## src/rtl/bin_pixel_pack_if.sv

```systemverilog
// rtl/bin_pixel_pack_if.sv - capture request, camera pixel stream and SDRAM write port bundle
interface bin_pixel_pack_if #(
    parameter int PACK_W = 16,
    parameter int WCNT_W = 15
);
    logic              iCapture_Req;
    logic              iFVAL;
    logic              iPix;
    logic              iPix_Val;
    logic [PACK_W-1:0] oWr_Data;
    logic              oWr_En;
    logic [WCNT_W-1:0] oWord_Cnt;
    logic              oBusy;
    logic              oDone;
    logic              oOverrun;

    modport master (
        output iCapture_Req, iFVAL, iPix, iPix_Val,
        input  oWr_Data, oWr_En, oWord_Cnt, oBusy, oDone, oOverrun
    );

    modport slave (
        input  iCapture_Req, iFVAL, iPix, iPix_Val,
        output oWr_Data, oWr_En, oWord_Cnt, oBusy, oDone, oOverrun
    );
endinterface

```

## src/rtl/bin_pixel_pack_ctrl.sv

```systemverilog
// rtl/bin_pixel_pack_ctrl.sv - single-frame capture of 1-bit pixels packed into SDRAM write words
module bin_pixel_pack_ctrl #(
    parameter int PACK_W    = 16,
    parameter int FRAME_PIX = 307200,
    parameter int WCNT_W    = 15
) (
    input logic               CCD_PIXCLK,
    input logic               DLY_RST_1,
    bin_pixel_pack_if.slave   bus
);
    localparam int                BC_W   = $clog2(PACK_W);
    localparam logic [BC_W-1:0]   BC_MAX = BC_W'(PACK_W - 1);
    localparam logic [WCNT_W-1:0] LIMIT  = WCNT_W'(FRAME_PIX / PACK_W);

    typedef enum logic [2:0] {
        S_IDLE,
        S_WAIT_SOF,
        S_CAPTURE,
        S_FLUSH,
        S_DONE
    } state_t;

    state_t            r_state;
    state_t            w_state_nxt;
    logic              r_req_s1;
    logic              r_req_s2;
    logic              r_fval_d;
    logic [BC_W-1:0]   r_bit_cnt;
    logic [PACK_W-1:0] r_word;
    logic [PACK_W-1:0] r_wr_data;
    logic              r_wr_en;
    logic [WCNT_W-1:0] r_word_cnt;
    logic              r_overrun;

    logic              w_req_s;
    logic              w_fval_rise;
    logic              w_fval_fall;
    logic              w_pix_in;
    logic              w_pix_acc;
    logic              w_pix_drop;
    logic              w_word_done;
    logic              w_flush;
    logic [PACK_W-1:0] w_word_next;

    assign w_req_s     = r_req_s2;
    assign w_fval_rise = bus.iFVAL & ~r_fval_d;
    assign w_fval_fall = ~bus.iFVAL & r_fval_d;

    // The rise cycle already carries the first pixel of the frame.
    assign w_pix_in    = w_req_s && bus.iPix_Val && bus.iFVAL &&
                         ((r_state == S_CAPTURE) || (r_state == S_WAIT_SOF && w_fval_rise));
    assign w_pix_acc   = w_pix_in && (r_word_cnt != LIMIT);
    assign w_pix_drop  = w_pix_in && (r_word_cnt == LIMIT);
    assign w_word_done = w_pix_acc && (r_bit_cnt == BC_MAX);
    assign w_flush     = (r_state == S_FLUSH) && w_req_s;

    always_comb begin
        w_word_next            = r_word;
        w_word_next[r_bit_cnt] = bus.iPix;
    end

    always_ff @(posedge CCD_PIXCLK or negedge DLY_RST_1) begin
        if (!DLY_RST_1) begin
            r_state  <= S_IDLE;
            r_req_s1 <= 1'b0;
            r_req_s2 <= 1'b0;
            r_fval_d <= 1'b0;
        end else begin
            r_state  <= w_state_nxt;
            r_req_s1 <= bus.iCapture_Req;
            r_req_s2 <= r_req_s1;
            r_fval_d <= bus.iFVAL;
        end
    end

    always_comb begin
        w_state_nxt = r_state;
        case (r_state)
            S_IDLE:     if (w_req_s) w_state_nxt = S_WAIT_SOF;
            S_WAIT_SOF: begin
                if (!w_req_s)         w_state_nxt = S_IDLE;
                else if (w_fval_rise) w_state_nxt = S_CAPTURE;
            end
            S_CAPTURE: begin
                if (!w_req_s)         w_state_nxt = S_IDLE;
                else if (w_fval_fall) w_state_nxt = S_FLUSH;
            end
            S_FLUSH:    w_state_nxt = w_req_s ? S_DONE : S_IDLE;
            S_DONE:     if (!w_req_s) w_state_nxt = S_IDLE;
            default:    w_state_nxt = S_IDLE;
        endcase
    end

    always_ff @(posedge CCD_PIXCLK or negedge DLY_RST_1) begin
        if (!DLY_RST_1) begin
            r_bit_cnt  <= '0;
            r_word     <= '0;
            r_wr_data  <= '0;
            r_wr_en    <= 1'b0;
            r_word_cnt <= '0;
            r_overrun  <= 1'b0;
        end else begin
            r_wr_en <= 1'b0;
            if (r_state == S_IDLE && w_req_s) begin
                r_bit_cnt  <= '0;
                r_word     <= '0;
                r_word_cnt <= '0;
                r_overrun  <= 1'b0;
            end
            if (w_pix_acc) begin
                r_bit_cnt <= r_bit_cnt + 1'b1;
                if (w_word_done) begin
                    r_word     <= '0;
                    r_wr_data  <= w_word_next;
                    r_wr_en    <= 1'b1;
                    r_word_cnt <= r_word_cnt + 1'b1;
                end else begin
                    r_word <= w_word_next;
                end
            end
            if (w_pix_drop)
                r_overrun <= 1'b1;
            // Any leftover bits or a missing full word means the frame was not FRAME_PIX long.
            if (w_flush) begin
                if (r_bit_cnt != '0) begin
                    r_wr_data  <= r_word;
                    r_wr_en    <= 1'b1;
                    r_word_cnt <= r_word_cnt + 1'b1;
                    r_overrun  <= 1'b1;
                    r_bit_cnt  <= '0;
                    r_word     <= '0;
                end
                if (r_word_cnt != LIMIT)
                    r_overrun <= 1'b1;
            end
        end
    end

    assign bus.oWr_Data  = r_wr_data;
    assign bus.oWr_En    = r_wr_en;
    assign bus.oWord_Cnt = r_word_cnt;
    assign bus.oOverrun  = r_overrun;
    assign bus.oBusy     = (r_state == S_WAIT_SOF) || (r_state == S_CAPTURE) || (r_state == S_FLUSH);
    assign bus.oDone     = (r_state == S_DONE);
endmodule
```

## src/flat_wrapper.sv

```systemverilog
// flat-port wrapper written by rule: the top's interface ports become plain ports
module bin_pixel_pack_ctrl_flat 
#(
    parameter int PACK_W    = 16,
    parameter int FRAME_PIX = 307200,
    parameter int WCNT_W    = 15
)
  (CCD_PIXCLK, DLY_RST_1, bus_iCapture_Req, bus_iFVAL, bus_iPix, bus_iPix_Val, bus_oWr_Data, bus_oWr_En, bus_oWord_Cnt, bus_oBusy, bus_oDone, bus_oOverrun);
  bin_pixel_pack_if #(.PACK_W(PACK_W), .WCNT_W(WCNT_W)) bus_i ();
  input logic CCD_PIXCLK;
  input logic DLY_RST_1;
  input wire logic [$bits(bus_i.iCapture_Req)-1:0] bus_iCapture_Req;
  input wire logic [$bits(bus_i.iFVAL)-1:0] bus_iFVAL;
  input wire logic [$bits(bus_i.iPix)-1:0] bus_iPix;
  input wire logic [$bits(bus_i.iPix_Val)-1:0] bus_iPix_Val;
  output wire logic [$bits(bus_i.oWr_Data)-1:0] bus_oWr_Data;
  output wire logic [$bits(bus_i.oWr_En)-1:0] bus_oWr_En;
  output wire logic [$bits(bus_i.oWord_Cnt)-1:0] bus_oWord_Cnt;
  output wire logic [$bits(bus_i.oBusy)-1:0] bus_oBusy;
  output wire logic [$bits(bus_i.oDone)-1:0] bus_oDone;
  output wire logic [$bits(bus_i.oOverrun)-1:0] bus_oOverrun;
  assign bus_i.iCapture_Req = bus_iCapture_Req;
  assign bus_i.iFVAL = bus_iFVAL;
  assign bus_i.iPix = bus_iPix;
  assign bus_i.iPix_Val = bus_iPix_Val;
  assign bus_oWr_Data = bus_i.oWr_Data;
  assign bus_oWr_En = bus_i.oWr_En;
  assign bus_oWord_Cnt = bus_i.oWord_Cnt;
  assign bus_oBusy = bus_i.oBusy;
  assign bus_oDone = bus_i.oDone;
  assign bus_oOverrun = bus_i.oOverrun;
  bin_pixel_pack_ctrl #(.PACK_W(PACK_W), .FRAME_PIX(FRAME_PIX), .WCNT_W(WCNT_W)) u_core (.CCD_PIXCLK(CCD_PIXCLK), .DLY_RST_1(DLY_RST_1), .bus(bus_i));
endmodule
```

## config.mk

```make
export PLATFORM = ihp-sg13g2
export DESIGN_NAME = bin_pixel_pack_ctrl_flat
export DESIGN_NICKNAME = d
export VERILOG_FILES = /design/src/rtl/bin_pixel_pack_if.sv /design/src/rtl/bin_pixel_pack_ctrl.sv /design/src/flat_wrapper.sv
export SDC_FILE = /design/constraint.sdc
export NUM_CORES = 1
export LEC_CHECK = 0
export ABC_AREA = 1
export BUFFER_PORTS_ARGS = -buffer_cell sg13g2_buf_2
export CAP_MARGIN = 20
export CORE_MARGIN = 20
export CORE_UTILIZATION = 25
export DETAILED_ROUTE_END_ITERATION = 12
export PLACE_DENSITY = 0.46
export SETUP_SLACK_MARGIN = 0.02
export SKIP_LAST_GASP = 1
export SLEW_MARGIN = 30
export SYNTH_ARGS = -nofsm -noshare
export SYNTH_HDL_FRONTEND = slang
export SYNTH_SLANG_ARGS = --single-unit
```

## constraint.sdc

```tcl
create_clock -name CCD_PIXCLK -period 1.7 [get_ports CCD_PIXCLK]
set_clock_uncertainty 0.1 [all_clocks]
set_input_delay 0.34 -clock CCD_PIXCLK [delete_from_list [all_inputs] [get_ports CCD_PIXCLK]]
set_output_delay 0.34 -clock CCD_PIXCLK [all_outputs]
set_load 0.03 [all_outputs]
```

## ihp-sg13g2_excerpts/config.mk

```make
# Excerpt of ihp-sg13g2/config.mk
# The design's config.mk overrides what is set with ?=.
export DONT_USE_CELLS += \
sg13g2_lgcp_1 \
sg13g2_sighold \
sg13g2_slgcp_1 \
sg13g2_dfrbp_2
export IO_PLACER_V ?= Metal2
export IO_PLACER_H ?= Metal3
export CORE_MARGIN ?= 17.5
export PLACE_DENSITY ?= 0.65
export MIN_ROUTING_LAYER    ?= Metal2
export MAX_ROUTING_LAYER    ?= Metal5
```

## ihp-sg13g2_excerpts/tech.lef

```lef
# Excerpt of ihp-sg13g2/lef/sg13g2_tech.lef
LAYER Metal1
  TYPE ROUTING ;
  DIRECTION HORIZONTAL ;
  PITCH 0.42 ;
  WIDTH 0.16 ;
END Metal1
LAYER Metal2
  TYPE ROUTING ;
  DIRECTION VERTICAL ;
  PITCH 0.48 ;
  WIDTH 0.20 ;
END Metal2
LAYER Metal3
  TYPE ROUTING ;
  DIRECTION HORIZONTAL ;
  PITCH 0.42 ;
  WIDTH 0.20 ;
END Metal3
LAYER Metal4
  TYPE ROUTING ;
  DIRECTION VERTICAL ;
  PITCH 0.48 ;
  WIDTH 0.20 ;
END Metal4
LAYER Metal5
  TYPE ROUTING ;
  DIRECTION HORIZONTAL ;
  PITCH 0.42 ;
  WIDTH 0.20 ;
END Metal5
# Excerpt of ihp-sg13g2/lef/sg13g2_stdcell.lef
SITE CoreSite
  CLASS CORE ;
  SIZE 0.48 BY 3.78 ;
END CoreSite
```

## ihp-sg13g2_excerpts/setRC.tcl

```tcl
# Excerpt of ihp-sg13g2/setRC.tcl
# kohm/um and pF/um, for estimates until the routed wires are extracted.
set_layer_rc -layer Metal2 -resistance 2.53519E-03 -capacitance 1.69121E-04
set_layer_rc -layer Metal3 -resistance 1.54329E-03 -capacitance 1.82832E-04
set_layer_rc -layer Metal4 -resistance 6.31424E-04 -capacitance 1.66454E-04
set_layer_rc -layer Metal5 -resistance 6.84051E-04 -capacitance 8.57431E-05
set_wire_rc -signal -resistance 2.07259E-03 -capacitance 1.73072E-04
set_wire_rc -clock -resistance 2.48603E-03 -capacitance 1.44812E-04
```

## ihp-sg13g2_excerpts/cells.lib

```liberty
/* Parts of the Liberty data used for synthesis and timing (excerpt, values as in the source). It
   holds, for a selection of cell families, the type with the most total area after synthesis. Some
   cells of the worst setup path after synthesis are included. Delay tables are given for some arcs
   of that path, cut to the rows and columns near its slews and loads. Other cells, attributes and
   tables are omitted. */
/* ihp-sg13g2/lib/sg13g2_stdcell_typ_1p20V_25C.lib */
library (sg13g2_stdcell_typ_1p20V_25C) {
  delay_model : table_lookup;
  capacitive_load_unit (1,pf);
  leakage_power_unit : "1pW";
  time_unit : "1ns";
  voltage_unit : "1V";
  input_threshold_pct_fall : 50;
  input_threshold_pct_rise : 50;
  nom_temperature : 25;
  nom_voltage : 1.2;
  output_threshold_pct_fall : 50;
  output_threshold_pct_rise : 50;
  slew_lower_threshold_pct_fall : 20;
  slew_lower_threshold_pct_rise : 20;
  slew_upper_threshold_pct_fall : 80;
  slew_upper_threshold_pct_rise : 80;
  operating_conditions (sg13g2_stdcell_typ_1p20V_25C) {
    process : 1;
    temperature : 25;
    voltage : 1.2;
  }
  lu_table_template (TIMING_DELAY_7x7ds1) {
    variable_1 : input_net_transition;
    variable_2 : total_output_net_capacitance;
  }
  cell (sg13g2_a21oi_2) {
    area : 14.5152;
    pin (Y) {
      direction : "output";
      function : "!((A1*A2)+B1)";
      timing () {
        related_pin : "A2";
        timing_sense : negative_unate;
        timing_type : combinational;
        cell_rise (TIMING_DELAY_7x7ds1) {
          index_1 ("0.0186, 0.0966");
          index_2 ("0.001, 0.0468");
          values ( \
            "0.0509954, 0.185723", \
            "0.0785486, 0.218856" \
          );
        }
      }
    }
    pin (A1) {
      direction : "input";
      capacitance : 0.00581304;
    }
    pin (A2) {
      direction : "input";
      capacitance : 0.00608028;
    }
    pin (B1) {
      direction : "input";
      capacitance : 0.00564011;
    }
  }
  cell (sg13g2_buf_8) {
    area : 23.5872;
    pin (X) {
      direction : "output";
      function : "A";
      timing () {
        related_pin : "A";
        timing_sense : positive_unate;
        timing_type : combinational;
        cell_rise (TIMING_DELAY_7x7ds1) {
          index_1 ("0.0186, 0.0966, 0.174");
          index_2 ("0.001, 0.1872, 0.312");
          values ( \
            "0.0558704, 0.128711, 0.172578", \
            "0.0936785, 0.167695, 0.211413", \
            "0.118276, 0.194256, 0.23788" \
          );
        }
      }
    }
    pin (A) {
      direction : "input";
      capacitance : 0.00856578;
    }
  }
  cell (sg13g2_dfrbpq_1) {
    area : 48.9888;
    cell_leakage_power : 510.516;
    pin (Q) {
      direction : "output";
      function : "IQ";
    }
    pin (CLK) {
      direction : "input";
      capacitance : 0.00276968;
    }
    pin (D) {
      direction : "input";
      capacitance : 0.00141962;
    }
    pin (RESET_B) {
      direction : "input";
      capacitance : 0.00508666;
    }
    ff (IQ,IQN) {
      clear : "RESET_B'";
      clocked_on : "CLK";
      next_state : "D";
    }
  }
  cell (sg13g2_inv_1) {
    area : 5.4432;
    pin (Y) {
      direction : "output";
      function : "!(A)";
      timing () {
        related_pin : "A";
        timing_sense : negative_unate;
        timing_type : combinational;
        cell_fall (TIMING_DELAY_7x7ds1) {
          index_1 ("0.0186, 0.0966");
          index_2 ("0.001, 0.0234");
          values ( \
            "0.0198838, 0.0721482", \
            "0.0396842, 0.11785" \
          );
        }
      }
    }
    pin (A) {
      direction : "input";
      capacitance : 0.00286745;
    }
  }
  cell (sg13g2_nand4_1) {
    area : 10.8864;
    pin (Y) {
      direction : "output";
      function : "!(A*B*C*D)";
      timing () {
        related_pin : "A";
        timing_sense : negative_unate;
        timing_type : combinational;
        cell_fall (TIMING_DELAY_7x7ds1) {
          index_1 ("0.0186, 0.0966");
          index_2 ("0.001, 0.0234");
          values ( \
            "0.0571422, 0.23621", \
            "0.0832838, 0.269501" \
          );
        }
      }
    }
    pin (A) {
      direction : "input";
      capacitance : 0.00287103;
    }
    pin (B) {
      direction : "input";
      capacitance : 0.00301034;
    }
    pin (C) {
      direction : "input";
      capacitance : 0.00302907;
    }
    pin (D) {
      direction : "input";
      capacitance : 0.00299934;
    }
  }
  cell (sg13g2_nor2_1) {
    area : 7.2576;
    cell_leakage_power : 82.9235;
    pin (Y) {
      direction : "output";
      function : "!(A+B)";
    }
    pin (A) {
      direction : "input";
      capacitance : 0.00304068;
    }
    pin (B) {
      direction : "input";
      capacitance : 0.00291906;
    }
  }
  cell (sg13g2_o21ai_1) {
    area : 9.072;
    cell_leakage_power : 126.64;
    pin (Y) {
      direction : "output";
      function : "!((A1+A2)*B1)";
    }
    pin (A1) {
      direction : "input";
      capacitance : 0.00337155;
    }
    pin (A2) {
      direction : "input";
      capacitance : 0.0033406;
    }
    pin (B1) {
      direction : "input";
      capacitance : 0.00320963;
    }
  }
}
```

# Word level (Yosys, flattened, before mapping)
# Cells that the tools add are included.
# totals
input_bits	6
elab_cells	83
ff_bits	59
output_inout_bits	35
# op_classes
n_reduce_logical	16
n_mux	38
eq_ne	11
n_bitwise	4
addsub	2
magnitude_cmp	2
# op_table
op	n
2-to-1 mux 16 bit	9
2-to-1 mux 15 bit	5
2-to-1 mux 3 bit	7
bitwise mux 16 bit	1
2-to-1 mux 4 bit	4
adder 15 x 1 -> 15 bit, second input constant	1
== test 15 bit, second input constant	1
inequality test 15 bit, second input constant	1
one-hot mux 3 bit (5 select lines)	1
logical AND 1 bit	10
2-to-1 mux 1 bit	10
== test 3 x 2 -> 1 bit, second input constant	2
inequality test 3 bit, second input constant	2
less-than comparator 4 x 5 -> 1 bit, second input constant	1
adder 4 x 1 -> 4 bit, second input constant	1
demux 1 bit (select 4 bit)	1
== test 4 bit, second input constant	1
greater-or-equal comparator 4 x 1 -> 1 bit, second input constant	1
AND reduction 4 bit	1
nonzero test 4 bit	1
== test 3 x 1 -> 1 bit, second input constant	1
== test 3 bit, second input constant	1
logical NOT 3 bit	1
logical OR 1 bit	3
4 further kinds	6

# Depth between registers and ports, before layout
# logic_depth
depth_word	11
ltp_mapped	12

# Least setup slack after synthesis
# No wires, ideal clock.
# synth_timing
kind	in2reg
startpoint	input bus_iFVAL
endpoint	register u_core.r_word_cnt[13], in the netlist u_core.bus.oWord_Cnt[13]
cell_stages	11
setup_slack_ns	0.299
t_arrival_ns	1.182
path_buffers	3
required_time_ns	1.481
cell_sequence	inv_1 > nor2_1 > nand3_1 > a21oi_2 > nand4_1 > buf_2 > nand2_2 > buf_8 > buf_4 > a21oi_1 > nor2_2
# synth_between
elab_chain_len	10
elab_cells_between_ends	11
cone_classes	4 x mux; 1 x bitwise; 6 x reduce/logical
# synth_lines
item	line	rtl
start, declared	flat_wrapper.sv:13	input wire logic [$bits(bus_i.iFVAL)-1:0] bus_iFVAL;
AND 1 bit	bin_pixel_pack_ctrl.sv:46	assign w_fval_rise = bus.iFVAL & ~r_fval_d;
logical AND 1 bit	bin_pixel_pack_ctrl.sv:51	((r_state == S_CAPTURE) || (r_state == S_WAIT_SOF && w_fval_rise));
logical OR 1 bit	bin_pixel_pack_ctrl.sv:51	
logical AND 1 bit *	bin_pixel_pack_ctrl.sv:50	assign w_pix_in = w_req_s && bus.iPix_Val && bus.iFVAL &&
logical AND 1 bit *	bin_pixel_pack_ctrl.sv:52	assign w_pix_acc = w_pix_in && (r_word_cnt != LIMIT);
logical AND 1 bit	bin_pixel_pack_ctrl.sv:54	assign w_word_done = w_pix_acc && (r_bit_cnt == BC_MAX);
2-to-1 mux 15 bit	bin_pixel_pack_ctrl.sv:112	if (w_word_done) begin
2-to-1 mux 15 bit *	bin_pixel_pack_ctrl.sv:110	if (w_pix_acc) begin
2-to-1 mux 15 bit	bin_pixel_pack_ctrl.sv:125	if (r_bit_cnt != '0) begin
2-to-1 mux 15 bit *	bin_pixel_pack_ctrl.sv:124	if (w_flush) begin
end signal, assigned	bin_pixel_pack_ctrl.sv:116	r_word_cnt <= r_word_cnt + 1'b1;
end signal, assigned	bin_pixel_pack_ctrl.sv:128	r_word_cnt <= r_word_cnt + 1'b1;
end, declared	bin_pixel_pack_ctrl.sv:32	logic [WCNT_W-1:0] r_word_cnt;
# Mark *: on every way between the ends. The rest lies on a longest branch, timed or not.
# A chain may end at the register's enable or synchronous reset.

# Worst setup path in the final report
# layout_timing
startpoint	register u_core.r_bit_cnt[2]
endpoint	register u_core.r_word[10]
# layout_between
elab_chain_len	9
elab_cells_between_ends	13
cone_classes	2 x order compare; 1 x eq/ne; 7 x mux; 3 x reduce/logical
# layout_lines
item	line	rtl
start, declared	bin_pixel_pack_ctrl.sv:28	logic [BC_W-1:0] r_bit_cnt;
start signal, assigned	bin_pixel_pack_ctrl.sv:111	r_bit_cnt <= r_bit_cnt + 1'b1;
less-than comparator 4 x 5 -> 1 bit (not written as such) or greater-or-equal comparator 4 x 1 -> 1 bit (tied branches)	bin_pixel_pack_ctrl.sv:59	w_word_next[r_bit_cnt] = bus.iPix;
logical AND 1 bit (not written as such)	bin_pixel_pack_ctrl.sv:59	
2-to-1 mux 1 bit (not written as such)	bin_pixel_pack_ctrl.sv:59	
demux 1 bit (select 4 bit)	bin_pixel_pack_ctrl.sv:59	
bitwise mux 16 bit	bin_pixel_pack_ctrl.sv:59	
2-to-1 mux 16 bit	bin_pixel_pack_ctrl.sv:112	
2-to-1 mux 16 bit	bin_pixel_pack_ctrl.sv:110	
2-to-1 mux 16 bit	bin_pixel_pack_ctrl.sv:125	
2-to-1 mux 16 bit *	bin_pixel_pack_ctrl.sv:124	
end signal, assigned	bin_pixel_pack_ctrl.sv:118	r_word <= w_word_next;
end, declared	bin_pixel_pack_ctrl.sv:29	logic [PACK_W-1:0] r_word;
# Marks and branches as above.

# Use of the excerpt's cells after synthesis
# synth_cell_usage
cell	n	area_um2
dfrbpq_1	59	2890.3
nor2_1	56	406.4
o21ai_1	41	372.0
inv_1	43	234.1
buf_8	2	47.2
nand4_1	3	32.7
a21oi_2	1	14.5
other types (21)	177	1623.3
all cells	382	5620.4

# Worst setup path after synthesis, arc by arc
# No wires, ideal clock.
# synth_launch
kind	in2reg
port_arrival_ns	0.3400
# synth_path_arcs
cell	pins	edge_in_out	input_transition_ns	fanout	output_load_pF	cell_delay_ns
inv_1	A -> Y	rise -> fall	0.0000	1	0.0028	0.0190
nor2_1	B -> Y	fall -> rise	0.0122	2	0.0064	0.0655
nand3_1	A -> Y	rise -> fall	0.0718	1	0.0060	0.0934
a21oi_2	A2 -> Y	fall -> rise	0.0814	3	0.0088	0.0967
nand4_1	A -> Y	rise -> fall	0.0667	1	0.0026	0.0862
buf_2	A -> X	fall -> fall	0.0741	7	0.0219	0.1154
nand2_2	A -> Y	fall -> rise	0.0473	5	0.0230	0.0633
buf_8	A -> X	rise -> rise	0.0667	10	0.0422	0.0954
buf_4	A -> X	rise -> rise	0.0362	10	0.0305	0.1045
a21oi_1	B1 -> Y	rise -> fall	0.0477	1	0.0058	0.0436
nor2_2	A -> Y	fall -> rise	0.0805	1	0.0014	0.0592
# synth_capture
t_arrival_ns	1.1823
required_time_ns	1.4808
setup_slack_ns	0.2986

==> impl_results.md <==
* Outcome: finished, violations left
* Failing checks: fanout limit
* CP required at 1.76 ns
* Vias in the first global route at 2932
* Slew Limit Fails at 0
* CP Launch Type: register
* P_sw at 1.12 mW
* Root Buffer: buf_8
* Port Buffers at 40
* CTS Sinks at 59
* Total CTS buffers at 17
* Worst Tran Pin Value at 0.238 ns
* Core Area at 21500 um2
* Number of fillers in the final layout at 1459
* Final Cell Area at 7080 um2
* Fmax at 673 MHz
* Pins over their fanout limit at 1
* Final ANT Viol Nets at 0
* H-tree Lvls at 4
* Avg WL per Cell at 24.8 um
* Post-place setup slack at 0.0561 ns
* Post-Syn Area at 5620 um2
* Final WL at 11700 um
* Hold WC Path Type: in2reg
* Fin. Hold Viols at 0
* Leakage at 936 nW
* XOR/XNOR Fraction of Synth Area at 0%
* IO Pins at 41
* Area leader, netlist: dfrbpq_1
* WS Path Type: reg2reg
* P_int at 3.82 mW
* Simple-gate share of the synthesized area at 25.8%
* Yosys warns at 1
* Placed Area at 6300 um2
* Logic pwr share at 15.4%
* DRC Markers at 0
* DPL Wire Length at 8900 um
* Mux contribution to synthesized area at 0.646%
* TritonRoute pass-1 iters at 4
* VDD IR max at 8.60 mV
* ANT cells at 0
* Tot GR Track Use at 4.55%
* Critical Path Sink Type: register
* Flip-flop and latch count after synthesis at 59
* Final setup vio count at 0
* Post-synthesis sequential area ratio at 51.4%
* Antenna violations before repair at 0
* Switching fraction of total power at 22.7%
* Cell variety after synth at 28
* First-pass GRT wire length at 18500 um
* CTS clk-pin slew, worst paths at 0.03 ns
* Syn Nets at 388
* Die W at 190 um
* Die ar. at 36100 um2
* Die height at 190 um
* Peak fanout along the critical path at 8
* Largest net degree at the start of global routing at 17
* Syn Inst Count at 382
* Slew HR at 90.5%
* Synth top area share at 51.4%
* Largest family of logic cells by synthesized area: simple AND/OR/NAND/NOR gates
* Rows at 38
* N_taps at 0
* Layout Nets at 477
* Ys flop type: dfrbpq_1
* GRT overflow at 0
* Initial Utilization at 26.1%
* Final setup TNS at 0 ns
* Buffer levels on the longest clock path at 2
* Compound-Gate Fraction of Synth Area at 14.5%
* Vias/cell at 5.90
* Critical-path top delay cell: dfrbpq_1
* Layout area overhead at 26.0%
* Critical Path AT at 1.55 ns
* Clock latency on the worst-skew pair at 0.29 ns
* Post-route clock period utilization at 87.5%
* Most frequent cell after synthesis: dfrbpq_1
* RSZ-0062 raised after global routing: no
* Max cap viols at 0
* Share of cells above drive strength 1 at 18.1%
* Mapped Avg Cell Area at 14.7 um2
* Final Critical Period at 1.49 ns
* Area contributors post-synth: dfrbpq_1 51%, nor2_1 7.2%, o21ai_1 6.6%
* GP Congestion at 0.498
* Number of DRC markers in iteration 0 at 138
* Crit-path max cell delay at 0.22 ns
* CP cell instances: nor2_1 -> nand2_1 -> nand2_1 -> buf_1 -> buf_1 -> nand3_1 -> o21ai_1
* Synth cell count leaders: 59 x dfrbpq_1, 56 x nor2_1, 46 x nand2_1
* Final setup margin at 0.213 ns
* Total power at 4.94 mW
* Clock power frac at 39.3%
* Post-CTS Hold Buffers at 0
* Via total after detailed routing at 2795
* PwrDens at 698 nW/um2
* CTS tree: built
* Seq pwr share at 45.3%
critical path, delay by kind of cell (launching register included):
kind / cells / cell delay [ns]
flops: 1 / 0.22
simple gates: 4 / 0.60
compound gates: 1 / 0.11
buf+inv: 2 / 0.32
path summary, 6_finish.rpt:
kind	start	to	slack, ns	cells after the start
hold reg to reg	u_core.r_req_s1$_DFF_PN0_	u_core.r_req_s2$_DFF_PN0_	0.09	0
hold / removal	bus_iCapture_Req	u_core.r_req_s1$_DFF_PN0_	0.03	1
setup / recovery	u_core.r_bit_cnt[2]$_DFF_PN0_	u_core.r_word[10]$_DFF_PN0_	0.21	7
max in group asynchronous	DLY_RST_1	u_core.r_word[12]$_DFF_PN0_	0.82	3
setup reg to reg	u_core.r_bit_cnt[2]$_DFF_PN0_	u_core.r_word[10]$_DFF_PN0_	0.21	7
min in group asynchronous	DLY_RST_1	u_core.bus.oWord_Cnt[5]$_DFF_PN0_	0.21	1
layout by cell type, fill, tap and decap left out, drive strengths merged, types with 13 or more instances in the layout:
master,n
a21oi,26
a22oi,15
buf,104
dfrbpq,59
inv,50
nand2,50
nand3,37
nor2,61
nor3,13
o21ai,41
power groups by stage:
stage	clock, mW	combinational [mW]	sequential (mW)
floorplan	0	0.335	2.38
global placement	0	0.776	2.25
detailed placement	0	0.772	2.26
CTS	1.98	0.777	2.24
global route	2.04	0.839	2.25
finish	1.94	0.762	2.24
final cells by class:
type,count,area (um2),share of cell area (%)
flip-flops and latches,59,2890,40.8
multi-input cells,261,2300,32.5
repair buffers,87,860,12.1
clock buffers,17,749,10.6
inverters,45,252,3.56
clock inverters,5,27.2,0.384
timing repair:
item | 4_1_cts | 5_1_grt
setup buffers | 0 | 0
setup endpoints to repair | 0 | 2
resized for setup | 0 | 1
state kept, by name, indices dropped and copies added, names as in the netlist:
signal / count
u_core.r_fval_d: 1
u_core.r_req_s1: 1
u_core.r_req_s2: 1
u_core.r_bit_cnt: 4
u_core.bus.oWr_En: 1
u_core.bus.oWr_Data: 16
u_core.bus.oOverrun: 1
u_core.r_word: 16
u_core.bus.oWord_Cnt: 15
u_core.r_state: 3
per-layer routing:
metal   wire (um)  global-route usage [%]  part of all wire (%)  vias to the layer above
Metal5          0                       0                     0                        -
Metal1          -                       -                     -                     1509
Metal3       5490                    7.77                    47                       26
Metal4         60                       0                  0.51                        0
Metal2       6180                    10.8                    53                     1260
cells by family after synthesis:
| family | Yosys count |
|---|---|
| and+or+nand+nor | 174 |
| AOI/OAI and AO/OA | 85 |
| buffers and inverters | 62 |
| DFF | 59 |
| muxes | 2 |
through the flow:
step	std cells	util [%]	hold slack, ns
after floorplan	382	-	0.0836
after global placement	452	29.3	0.0841
after detailed placement	452	29.3	0.0842
after CTS	474	32.9	0.0210
after global routing	474	32.9	0.00661
final	474	32.9	0.0343
Power figures use the tool's default switching activity.
